**config.mk**
```make
export PLATFORM = asap7
export DESIGN_NAME = font_rom_arbiter
export DESIGN_NICKNAME = d
export VERILOG_FILES = /design/src/rtl/font_rom_arbiter.sv
export SDC_FILE = /design/constraint.sdc
export NUM_CORES = 1
export LEC_CHECK = 0
export ABC_AREA = 1
export BUFFER_PORTS_ARGS = -buffer_cell BUFx2_ASAP7_75t_R
export CAP_MARGIN = 20
export CORE_MARGIN = 1
export CORE_UTILIZATION = 42
export CORNER = TC
export CTS_CLUSTER_DIAMETER = 30
export CTS_CLUSTER_SIZE = 10
export DETAILED_ROUTE_END_ITERATION = 6
export GPL_ROUTABILITY_DRIVEN = 0
export PLACE_DENSITY = 0.68
export SYNTH_ARGS = -nofsm -noshare
export SYNTH_HDL_FRONTEND = slang
export SYNTH_SLANG_ARGS = --single-unit
```
**constraint.sdc**
```tcl
# times in ps, capacitances in fF
create_clock -name clk -period 410 [get_ports clk]
set_input_delay 41 -clock clk [delete_from_list [all_inputs] [get_ports clk]]
set_output_delay 41 -clock clk [all_outputs]
set_load 0.5 [all_outputs]
```
**src/rtl/font_rom_arbiter.sv**
```systemverilog
// Shares one synchronous font ROM between a latency-critical port A and a secondary port B.
// Port A has fixed priority; a bounded-wait counter guarantees port B a grant every MAX_WAIT+1 cycles.
module font_rom_arbiter #(
   parameter int unsigned ADDR_SIZE = 7,
   parameter int unsigned FNT_W     = 4,
   parameter int unsigned ROM_LAT   = 1,
   parameter int unsigned MAX_WAIT  = 8
) (
   input  logic                 clk,
   input  logic                 rst,
   output logic [ADDR_SIZE-1:0] rom_addr,
   input  logic [FNT_W-1:0]     rom_q,
   input  logic                 a_req,
   input  logic [ADDR_SIZE-1:0] a_addr,
   output logic                 a_gnt,
   output logic                 a_valid,
   output logic [FNT_W-1:0]     a_data,
   input  logic                 b_req,
   input  logic [ADDR_SIZE-1:0] b_addr,
   output logic                 b_gnt,
   output logic                 b_valid,
   output logic [FNT_W-1:0]     b_data
);

   localparam int unsigned WAIT_W = 8;
   localparam int unsigned DEPTH  = ROM_LAT + 1;

   logic [WAIT_W-1:0] b_wait;
   logic [WAIT_W-1:0] b_wait_nxt_c;
   logic              b_force_c;
   logic              accept_c;
   logic [DEPTH-1:0]  pipe_vld;
   logic [DEPTH-1:0]  pipe_port;
   logic              tail_a_c;
   logic              tail_b_c;

   // Grant decision and starvation counter next-state
   always_comb begin
      b_force_c    = (b_wait == WAIT_W'(MAX_WAIT));
      a_gnt        = !rst && a_req && !(b_req && b_force_c);
      b_gnt        = !rst && b_req && !a_gnt;
      accept_c     = a_gnt || b_gnt;
      b_wait_nxt_c = b_wait;
      if (b_gnt || !b_req) begin
         b_wait_nxt_c = '0;
      end else if (!b_force_c) begin
         b_wait_nxt_c = b_wait + WAIT_W'(1);
      end
   end

   // Pipeline tail lines up with rom_q; port bit 1 marks a port-B read
   always_comb begin
      tail_a_c = pipe_vld[DEPTH-1] && !pipe_port[DEPTH-1];
      tail_b_c = pipe_vld[DEPTH-1] &&  pipe_port[DEPTH-1];
   end

   always_ff @(posedge clk or posedge rst) begin
      if (rst) begin
         b_wait    <= '0;
         rom_addr  <= '0;
         pipe_vld  <= '0;
         pipe_port <= '0;
         a_valid   <= 1'b0;
         b_valid   <= 1'b0;
         a_data    <= '0;
         b_data    <= '0;
      end else begin
         b_wait    <= b_wait_nxt_c;
         if (accept_c) begin
            rom_addr <= a_gnt ? a_addr : b_addr;
         end
         pipe_vld  <= {pipe_vld[DEPTH-2:0], accept_c};
         pipe_port <= {pipe_port[DEPTH-2:0], b_gnt};
         a_valid   <= tail_a_c;
         b_valid   <= tail_b_c;
         if (tail_a_c) begin
            a_data <= rom_q;
         end
         if (tail_b_c) begin
            b_data <= rom_q;
         end
      end
   end

endmodule

```
==> results.txt, run 1 <==
----------------------------------------------------
[Synth]
  Summed instance area of the synthesized netlist ... 22.05 µm²
  Most common flop cell mapped by yosys ... DFFASRHQNx1_ASAP7_75t_R
  Sequential share of the synthesized area ... 49.87%
  Leading cell types by total area after synthesis ... DFFASRHQNx1_ASAP7_75t_R (50%), NOR2x1_ASAP7_75t_R (8.7%), AND2x2_ASAP7_75t_R (7.1%)
  Unique cell type count in the Yosys netlist ... 20
  Register bit count reported by yosys ... 29
  Mean cell area of the mapped netlist ... 0.1422 µm²
  Total of warnings raised by yosys ... 1
  Async SR Flop Fraction ... 100.0%
  Post-Syn Instances ... 155
  Largest area contributor in the netlist ... DFFASRHQNx1_ASAP7_75t_R
  Synth cell count leaders ... DFFASRHQNx1_ASAP7_75t_R (29), INVx1_ASAP7_75t_R (29), NOR2x1_ASAP7_75t_R (22)
  Portion of synthesized cell area occupied by the leading cell type ... 49.87%

[STA]
  Final setup skew ... 3.907 ps
  Achievable Freq ... 3074 MHz
  Minimum clock period after layout ... 325.3 ps
  Worst Slack Setup Final ... 84.74 ps
  Worst hold slack ... 9.597 ps
  RSZ-0062 raised after global routing ... false
  Final period util ... 79.33%
  Sum Neg Setup Slack ... 0 ps
  Tightest Pin Transition ... 234.2 ps
  Tightest slew margin relative to the limit ... 26.82%
  Final number of setup-violating endpoints ... 0
  Hold violation count in the final report ... 0
  Max Transition Viols Final ... 0

[Pwr]
  Maximum vdd ir drop ... 1.399 mV
  Static Leakage ... 17.98 nW
  Power density normalized to cell area ... 6487 nW/µm²
  Pwr Total ... 184.7 µW

[Global route]
  Overall track demand over capacity in global routing ... 5.422%
  Vias in the first global route ... 1388
  First-pass GRT wire length ... 589 µm
  Most congested layer reported by global routing ... M2
  GR Util M3 ... 10.08%
  Global routing usage on M4 ... 2.408%
  Maximum number of pins on one net before global-route repair ... 30
  Global-route M2 utilization ... 11.86%
  Global route overflow ... 0

[Die]
  Total Die Area ... 85.45 µm²
  IO Pins ... 41
  DIE HEIGHT ... 9.244 µm
  Initial cell density of the core ... 43.72%
  Area of the core region ... 50.42 µm²
  Horizontal extent of the die ... 9.244 µm
  Cell row count ... 26

[Worst setup path]
  Critical setup path kind ... reg -> out
  Source of the worst register-to-register timing path ... b_wait[0]
  Largest fanout on the critical path ... 8
  Sort of element at the start of the critical path ... flop
  Type of element capturing the critical path ... primary output
  Source of the critical timing path ... b_wait[4]
  WP data arrival ... 284 ps
  Critical path required time ... 369 ps

[Cells and area]
  Fill cell instance count of the final layout ... 306
  Utilization of the core after routing ... 56.48%
  Area growth, synth to finish ... 29.17%
  Fraction of layout cells with a size suffix above 1 ... 33.48%
  Count of placed standard cells in the final layout, fillers left out ... 282
  # nets final ... 251
  Final std cell area, no fill ... 28.47 µm²
  Total inserted antenna cells ... 0

[Clock network]
  Maximum buffer depth of the clock tree ... 2
  CTS Hold Buffers Added ... 0
  Clock latency of the later-clocked register in the worst-skew pair ... 49 ps
  Clock sink count ... 29
  Number of buffers created by CTS ... 5
  Clock tree from TritonCTS ... built
  Clock root buffer ... BUFx2_ASAP7_75t_R
  Number of levels in the clock H-tree ... 2
  Clock transition at path regs ... 27 ps
  Number of setup buffers added after CTS ... 0
  Post-cts repair resize count ... 0

[Route]
  Average detailed-routed wire length per instance ... 1.245 µm
  Initial detailed-routing violation count ... 20
  Total vias in the final route ... 1368
  Vias per Instance ... 4.851
  Final WL ... 351 µm
  Post-route ant nets ... 0
  Drt drc ... 0
  Pre-antenna DRT Iters ... 3

[Worst hold path]
  Worst min-delay path category ... in -> reg
  Hold path start ... a_addr[3]

[Placed design]
  Post-Place Worst Slack ... 130.2 ps
  HPWL after detailed placement ... 280.7 µm
  Placed Instances ... 274
  Number of I/O port buffers ... 40
  Placement Cell Area ... 27.56 µm²

[Outcome]
  Outcome ... complete, no violations

[Flow run]
  Max-cap violations ... 0

----------------------------------------------------
## cells by family after synthesis
family	after synthesis	synth area share, %
buffers and inverters	32	7.011
and+or+nand+nor	66	28.44
xor gates and xnor gates	7	5.093
AOI/OAI and AO/OA	20	9.392
DFF	29	49.87
other	1	0.1984
## layout by cell type, fill, tap and decap left out
master                   Yosys  final
XOR2x2_ASAP7_75t_R           6      6
BUFx10_ASAP7_75t_R           0      1
BUFx8_ASAP7_75t_R            0      2
INVx2_ASAP7_75t_R            1      1
AO21x1_ASAP7_75t_R           9      9
TIEHIx1_ASAP7_75t_R          1     29
INVx1_ASAP7_75t_R           29     29
NOR3x1_ASAP7_75t_R           1      1
NOR3x2_ASAP7_75t_R           1      1
AND4x1_ASAP7_75t_R           1      1
BUFx2_ASAP7_75t_R            0     45
NAND3x1_ASAP7_75t_R          2      2
DFFASRHQNx1_ASAP7_75t_R     29     29
NAND2x2_ASAP7_75t_R          1      1
XNOR2x2_ASAP7_75t_R          1      1
AND2x2_ASAP7_75t_R          18     18
AND3x1_ASAP7_75t_R           2      2
NOR2x1_ASAP7_75t_R          22     22
NAND2x1_ASAP7_75t_R         18     18
OAI21x1_ASAP7_75t_R          3      3
AOI21x1_ASAP7_75t_R          8      8
INVx3_ASAP7_75t_R            1      1
## power by group
part,internal (mW),switching (mW),total [mW]
logic,0.0214,0.0216,0.0430
registers,0.0709,0.00488,0.0757
clock network,0.0387,0.0273,0.0660
## state kept, by name (all words and copies together) (netlist names)
name,flops
a_valid,1
b_valid,1
pipe_vld,2
b_wait,8
rom_addr,7
b_data,4
pipe_port,2
a_data,4
## worst paths after layout
check / to / depth (start not counted) / slack [ps]
worst max-delay path: b_gnt / 6 / 85
worst min-delay path: rom_addr[3] / 3 / 10
worst max register to register: b_wait[2] / 5 / 131
worst min register to register: pipe_vld[1] / 1 / 43
max in group asynchronous: a_data[0] / 2 / 309
min in group asynchronous: b_wait[1] / 2 / 56
## critical path, stage by stage, from the launching register on
cell and delay (ps):
DFFASRHQNx1_ASAP7_75t_R 85, INVx1_ASAP7_75t_R 25, NOR2x1_ASAP7_75t_R 17, NAND3x1_ASAP7_75t_R 18
OAI21x1_ASAP7_75t_R 35, AND2x2_ASAP7_75t_R 36, BUFx2_ASAP7_75t_R 19
## metal layers
| metal | wire (µm) | vias up |
|---|---|---|
| M2 | 146 | 701 |
| M6 | 0 | 0 |
| M3 | 161 | 66 |
| M7 | 0 | - |
| M1 | - | 577 |
| M5 | 17 | 0 |
| M4 | 25 | 24 |
## layout make-up
cell class | count | area (µm²) | area share [%]
Clock buffer | 8 | 0.9185 | 3.226
Inverter | 31 | 1.400 | 4.916
Multi-Input combinational cell | 93 | 9.462 | 33.23
Sequential cell | 29 | 10.99 | 38.61
Tap cell | 52 | 1.516 | 5.325
Tie cell | 29 | 1.268 | 4.455
Timing Repair Buffer | 40 | 2.916 | 10.24
(Power assumes the default switching activity.)
==> run 2: changes to the inputs <==
==> constraint.sdc (replaced) <==
# times in ps, capacitances in fF
create_clock -name clk -period 300 [get_ports clk]
set_input_delay 30 -clock clk [delete_from_list [all_inputs] [get_ports clk]]
set_output_delay 30 -clock clk [all_outputs]
set_load 0.5 [all_outputs]
==> run 2 against run 1 <==
Effect of this change:
- global-route usage increased by 0.23 points
- combinational power increased by 48%
- die area unchanged
- via count increased by 7.9%
- design area increased by 4.7%
- first-iteration DRC count decreased by 65%
- clock power increased by 31%
- sequential cell count unchanged
- non-clock buffer count increased by 18
- power increased by 37%
- sequential share of layout area decreased by 1.7 points
- critical path type unchanged
==> results.txt, run 2 (synthesis results as in run 1) <==
----------------------------------------------------
[STA]
  Tightest slew margin relative to the limit ... 71.13%
  Final number of setup-violating endpoints ... 0
  Final setup skew ... 4.457 ps
  Hold violation count in the final report ... 0
  Minimum clock period after layout ... 288.1 ps
  Max Transition Viols Final ... 0
  Tightest Pin Transition ... 92.37 ps
  Sum Neg Setup Slack ... 0 ps
  Achievable Freq ... 3470 MHz
  RSZ-0062 raised after global routing ... false
  Final period util ... 96.05%
  Worst Slack Setup Final ... 11.85 ps
  Worst hold slack ... 8.191 ps

[Clock network]
  Post-cts repair resize count ... 0
  Clock sink count ... 29
  Number of buffers created by CTS ... 5
  Number of levels in the clock H-tree ... 2
  Clock tree from TritonCTS ... built
  Maximum buffer depth of the clock tree ... 2
  Clock transition at path regs ... 28 ps
  Clock root buffer ... BUFx2_ASAP7_75t_R
  Clock latency of the later-clocked register in the worst-skew pair ... 49 ps

[Pwr]
  Static Leakage ... 19.53 nW
  NetSw ... 75.74 µW
  Share of power burned in combinational logic ... 25.2%
  Power density normalized to cell area ... 8491 nW/µm²
  Pwr Total ... 253.1 µW
  Internal Pwr Total ... 177.3 µW
  Clock Power Share ... 34.1%
  Flop pwr share ... 40.8%
  Net switching fraction of the power ... 29.93%
  Maximum vdd ir drop ... 2.161 mV

[Cells and area]
  Highest-count cells in the layout ignoring fill and taps ... BUFx2_ASAP7_75t_R (58), INVx1_ASAP7_75t_R (29), DFFASRHQNx1_ASAP7_75t_R (29), TIEHIx1_ASAP7_75t_R (29), NOR2x1_ASAP7_75t_R (22)
  Utilization of the core after routing ... 59.11%
  Top Registers ... b_wait (8), rom_addr (7)
  Register with the most flip-flops ... b_wait
  # nets final ... 269
  Most frequent standard cell in the layout excluding fill and tap cells ... BUFx2_ASAP7_75t_R
  Fraction of layout cells with a size suffix above 1 ... 38.31%
  Final std cell area, no fill ... 29.80 µm²
  Count of placed standard cells in the final layout, fillers left out ... 300
  Total inserted antenna cells ... 0
  Area growth, synth to finish ... 35.18%
  Number of flip-flops under the largest register name ... 8

[Global route]
  Global route overflow ... 0
  Vias in the first global route ... 1493
  Overall track demand over capacity in global routing ... 5.650%
  First-pass GRT wire length ... 624 µm
  Maximum number of pins on one net before global-route repair ... 25

[Worst hold path]
  Worst min-delay path category ... in -> async

[Flow run]
  Max-cap violations ... 0

[Die]
  Total Die Area ... 85.45 µm²
  DIE HEIGHT ... 9.244 µm
  Initial cell density of the core ... 43.72%
  Area of the core region ... 50.42 µm²
  Horizontal extent of the die ... 9.244 µm
  Cell row count ... 26
  IO Pins ... 41

[Route]
  Final WL ... 363 µm
  Initial detailed-routing violation count ... 7
  Average detailed-routed wire length per instance ... 1.210 µm
  Vias per Instance ... 4.920
  Total vias in the final route ... 1476
  Drt drc ... 0
  Pre-antenna DRT Iters ... 2
  Post-route ant nets ... 0

[Worst setup path]
  Largest fanout on the critical path ... 8
  Type of element capturing the critical path ... primary output
  Sort of element at the start of the critical path ... flop
  Critical path required time ... 270 ps
  Source of the critical timing path ... b_wait[1]
  Source of the worst register-to-register timing path ... b_wait[1]
  WP data arrival ... 258 ps
  Critical setup path kind ... reg -> out

[Placed design]
  Post-Place Worst Slack ... 63.47 ps
  Placement Cell Area ... 27.82 µm²
  HPWL after detailed placement ... 280.8 µm
  Number of I/O port buffers ... 40
  Placed Instances ... 277

[Outcome]
  Outcome ... complete, no violations

----------------------------------------------------
## run 2: power by group through the flow
stage	clock (mW)	combinational [mW]	sequential (mW)
6_report	0.0862	0.0637	0.103
5_1_grt	0.0902	0.0678	0.104
4_1_cts	0.0875	0.0632	0.104
3_5_place_dp	0	0.0604	0.106
3_3_place_gp	0	0.0602	0.106
2_1_floorplan	0	0.0393	0.106
## run 2: final timing paths
check	slack [ps]	to	cells after the start
setup reg to reg	69	rom_addr[1]	6
hold / removal	8	b_wait[7]	3
min in group clk	13	b_wait[2]	3
setup / recovery	12	a_gnt	5
hold reg to reg	41	pipe_port[1]	1
max in group asynchronous	211	a_data[2]	4
## run 2: metal layers
| layer | global-route usage, % | up-vias | wire length (µm) |
|---|---|---|---|
| M7 | 0 | - | 0 |
| M6 | 0 | 0 | 0 |
| M5 | 2.663 | 0 | 21 |
| M4 | 2.361 | 23 | 28 |
| M3 | 10.23 | 69 | 169 |
| M2 | 12.66 | 771 | 144 |
| M1 | - | 613 | - |
## run 2: area by class of cell
| type | count | area [µm²] |
|---|---|---|
| inverters | 31 | 1.400 |
| repair buffers | 58 | 4.316 |
| well taps | 52 | 1.516 |
| flip-flops and latches | 29 | 10.99 |
| fillers | 296 | 20.62 |
| multi-input cells | 93 | 9.462 |
| clock buffers | 8 | 0.8456 |
| tie cells | 29 | 1.268 |
## run 2: critical path, cell delays in order (launching register included)
cell and delay, ps:
DFFASRHQNx1_ASAP7_75t_R 79, NAND2x1_ASAP7_75t_R 31, NOR3x2_ASAP7_75t_R 23, AOI21x1_ASAP7_75t_R 19, BUFx3_ASAP7_75t_R 31, BUFx2_ASAP7_75t_R 24
## run 2: what timing repair did
item                                   CTS  global route
hold buffers                            12             0
setup buffers                            0             3
setup endpoints to repair                0             1
endpoints found under the hold margin   20             0
==> run 3: changes to the inputs <==
--- a/config.mk
+++ b/config.mk
@@ -8,7 +8,7 @@
 export ABC_AREA = 1
 export BUFFER_PORTS_ARGS = -buffer_cell BUFx2_ASAP7_75t_R
 export CAP_MARGIN = 20
-export CORE_MARGIN = 1
+export CORE_MARGIN = 1.5
 export CORE_UTILIZATION = 42
 export CORNER = TC
 export CTS_CLUSTER_DIAMETER = 30
@@ -16,6 +16,7 @@
 export DETAILED_ROUTE_END_ITERATION = 6
 export GPL_ROUTABILITY_DRIVEN = 0
 export PLACE_DENSITY = 0.68
+export SLEW_MARGIN = 20
 export SYNTH_ARGS = -nofsm -noshare
 export SYNTH_HDL_FRONTEND = slang
 export SYNTH_SLANG_ARGS = --single-unit
==> run 3 against run 2 <==
Effect of this change:
- register-to-register slack better by 2 ps
- wire length up 6.6%
- worst setup slack gained 1.3 ps
- die area grew 23%
- critical path type unchanged
==> results.txt, run 3 (synthesis results as in run 1) <==
----------------------------------------------------
[Outcome]
  Outcome ... complete, no violations

[Die]
  Area of the core region ... 50.42 µm²
  Initial cell density of the core ... 43.72%
  Cell row count ... 26
  IO Pins ... 41
  Horizontal extent of the die ... 10.24 µm
  DIE HEIGHT ... 10.24 µm
  Total Die Area ... 104.9 µm²

[Clock network]
  Number of buffers created by CTS ... 5
  Number of levels in the clock H-tree ... 2
  Maximum buffer depth of the clock tree ... 2
  Clock sink count ... 29
  Clock root buffer ... BUFx2_ASAP7_75t_R
  Post-cts repair resize count ... 0
  Clock latency of the later-clocked register in the worst-skew pair ... 49 ps
  Clock transition at path regs ... 28 ps
  Clock tree from TritonCTS ... built

[Cells and area]
  Total inserted antenna cells ... 0
  Top Registers ... b_wait (8), rom_addr (7)
  Register with the most flip-flops ... b_wait
  Most frequent standard cell in the layout excluding fill and tap cells ... BUFx2_ASAP7_75t_R
  Utilization of the core after routing ... 59.63%
  Number of flip-flops under the largest register name ... 8
  Fraction of layout cells with a size suffix above 1 ... 39.04%
  Highest-count cells in the layout ignoring fill and taps ... BUFx2_ASAP7_75t_R (58), INVx1_ASAP7_75t_R (29), DFFASRHQNx1_ASAP7_75t_R (29), TIEHIx1_ASAP7_75t_R (29), NOR2x1_ASAP7_75t_R (22)
  # nets final ... 272
  Area growth, synth to finish ... 36.38%

[Global route]
  First-pass GRT wire length ... 645 µm
  Global route overflow ... 0
  Vias in the first global route ... 1435
  Maximum number of pins on one net before global-route repair ... 25
  Overall track demand over capacity in global routing ... 4.951%

[Route]
  Uppermost routed layer ... M5
  Average detailed-routed wire length per instance ... 1.277 µm
  Drt drc ... 0
  Routed length on M2 ... 154 µm
  Vias per Instance ... 4.947
  M4 wire length ... 36 µm
  Routed wire length on M3 ... 181 µm
  Final WL ... 387 µm
  Pre-antenna DRT Iters ... 2
  Post-route ant nets ... 0
  Total vias in the final route ... 1499
  Initial detailed-routing violation count ... 28

[STA]
  Final period util ... 95.63%
  Achievable Freq ... 3486 MHz
  Final number of setup-violating endpoints ... 0
  Sum Neg Setup Slack ... 0 ps
  Tightest Pin Transition ... 91.14 ps
  RSZ-0062 raised after global routing ... false
  Worst Slack Setup Final ... 13.12 ps
  Tightest slew margin relative to the limit ... 71.52%
  Final setup skew ... 4.001 ps
  Minimum clock period after layout ... 286.9 ps
  Max Transition Viols Final ... 0
  Worst hold slack ... 9.169 ps
  Hold violation count in the final report ... 0

[Worst setup path]
  Largest fanout on the critical path ... 8
  WP data arrival ... 257 ps
  Critical path required time ... 270 ps
  Endpoint of the most critical register-to-register path ... rom_addr[5]
  R2r setup slk ... 71 ps
  Source of the worst register-to-register timing path ... b_wait[4]
  Sort of element at the start of the critical path ... flop
  Type of element capturing the critical path ... primary output
  Critical setup path kind ... reg -> out
  R2r worst-path depth ... 6

[Placed design]
  Post-Place Worst Slack ... 63.79 ps
  HPWL after detailed placement ... 300.5 µm
  Number of I/O port buffers ... 40

[Pwr]
  Static Leakage ... 20.04 nW
  Pwr Total ... 253.6 µW
  Power density normalized to cell area ... 8436 nW/µm²
  Maximum vdd ir drop ... 2.178 mV

[Worst hold path]
  Worst min-delay path category ... in -> async

[Flow run]
  Max-cap violations ... 0

----------------------------------------------------
==> run 3: how the worst max path moves through the flow <==
| stage | from | endpoint | slack (ps) | depth (start not counted) |
|---|---|---|---|---|
| final | b_wait[4] | a_gnt | 13 | 5 |
| after global routing | b_wait[4] | a_gnt | 0.4 | 5 |
| after CTS | b_wait[0] | a_gnt | 4 | 5 |
| after detailed placement | b_wait[0] | a_gnt | 64 | 5 |
| after global placement | b_wait[0] | a_gnt | 67 | 5 |
| after floorplan | b_wait[0] | b_wait[0] | 58 | 6 |
==> run 3: worst max-delay path: stages, from the launching register on <==
cell and delay (ps):
DFFASRHQNx1_ASAP7_75t_R 85, NAND2x2_ASAP7_75t_R 29, NOR3x2_ASAP7_75t_R 17, AOI21x1_ASAP7_75t_R 19, BUFx3_ASAP7_75t_R 32, BUFx2_ASAP7_75t_R 24
==> run 3: cell type report <==
type / count / area (µm²)
Fill cell: 305 / 20.35
Sequential cell: 29 / 10.99
Multi-Input combinational cell: 93 / 9.462
Timing Repair Buffer: 61 / 4.578
Tap cell: 52 / 1.516
Inverter: 31 / 1.400
Tie cell: 29 / 1.268
Clock buffer: 8 / 0.8456
==> run 3: repair_timing <==
action,CTS,global route
setup buffers,0,6
setup endpoints to repair,0,1
hold endpoints to repair,20,0
hold buffers,12,0
==> run 3: power by group <==
| group | internal (mW) | switching [mW] | total [mW] |
|---|---|---|---|
| combinational | 0.0333 | 0.0312 | 0.0645 |
| sequential | 0.0968 | 0.00658 | 0.103 |
| clock | 0.0479 | 0.0379 | 0.0858 |
| total | 0.178 | 0.0756 | 0.254 |
==> run 3: per-layer routing <==
layer / up-vias / track usage [%]
M1: 619 / -
M2: 785 / 10.70
M3: 75 / 9.246
M4: 20 / 2.548
M5: 0 / 1.815
M6: 0 / 0
M7: - / 0
==> run 3: stage by stage <==
step | area (µm²) | cells
floorplan | 23.27 | 183
global placement | 27.82 | 277
detailed placement | 27.82 | 277
CTS | 29.54 | 297
global route | 30.06 | 303
finish | 30.06 | 303
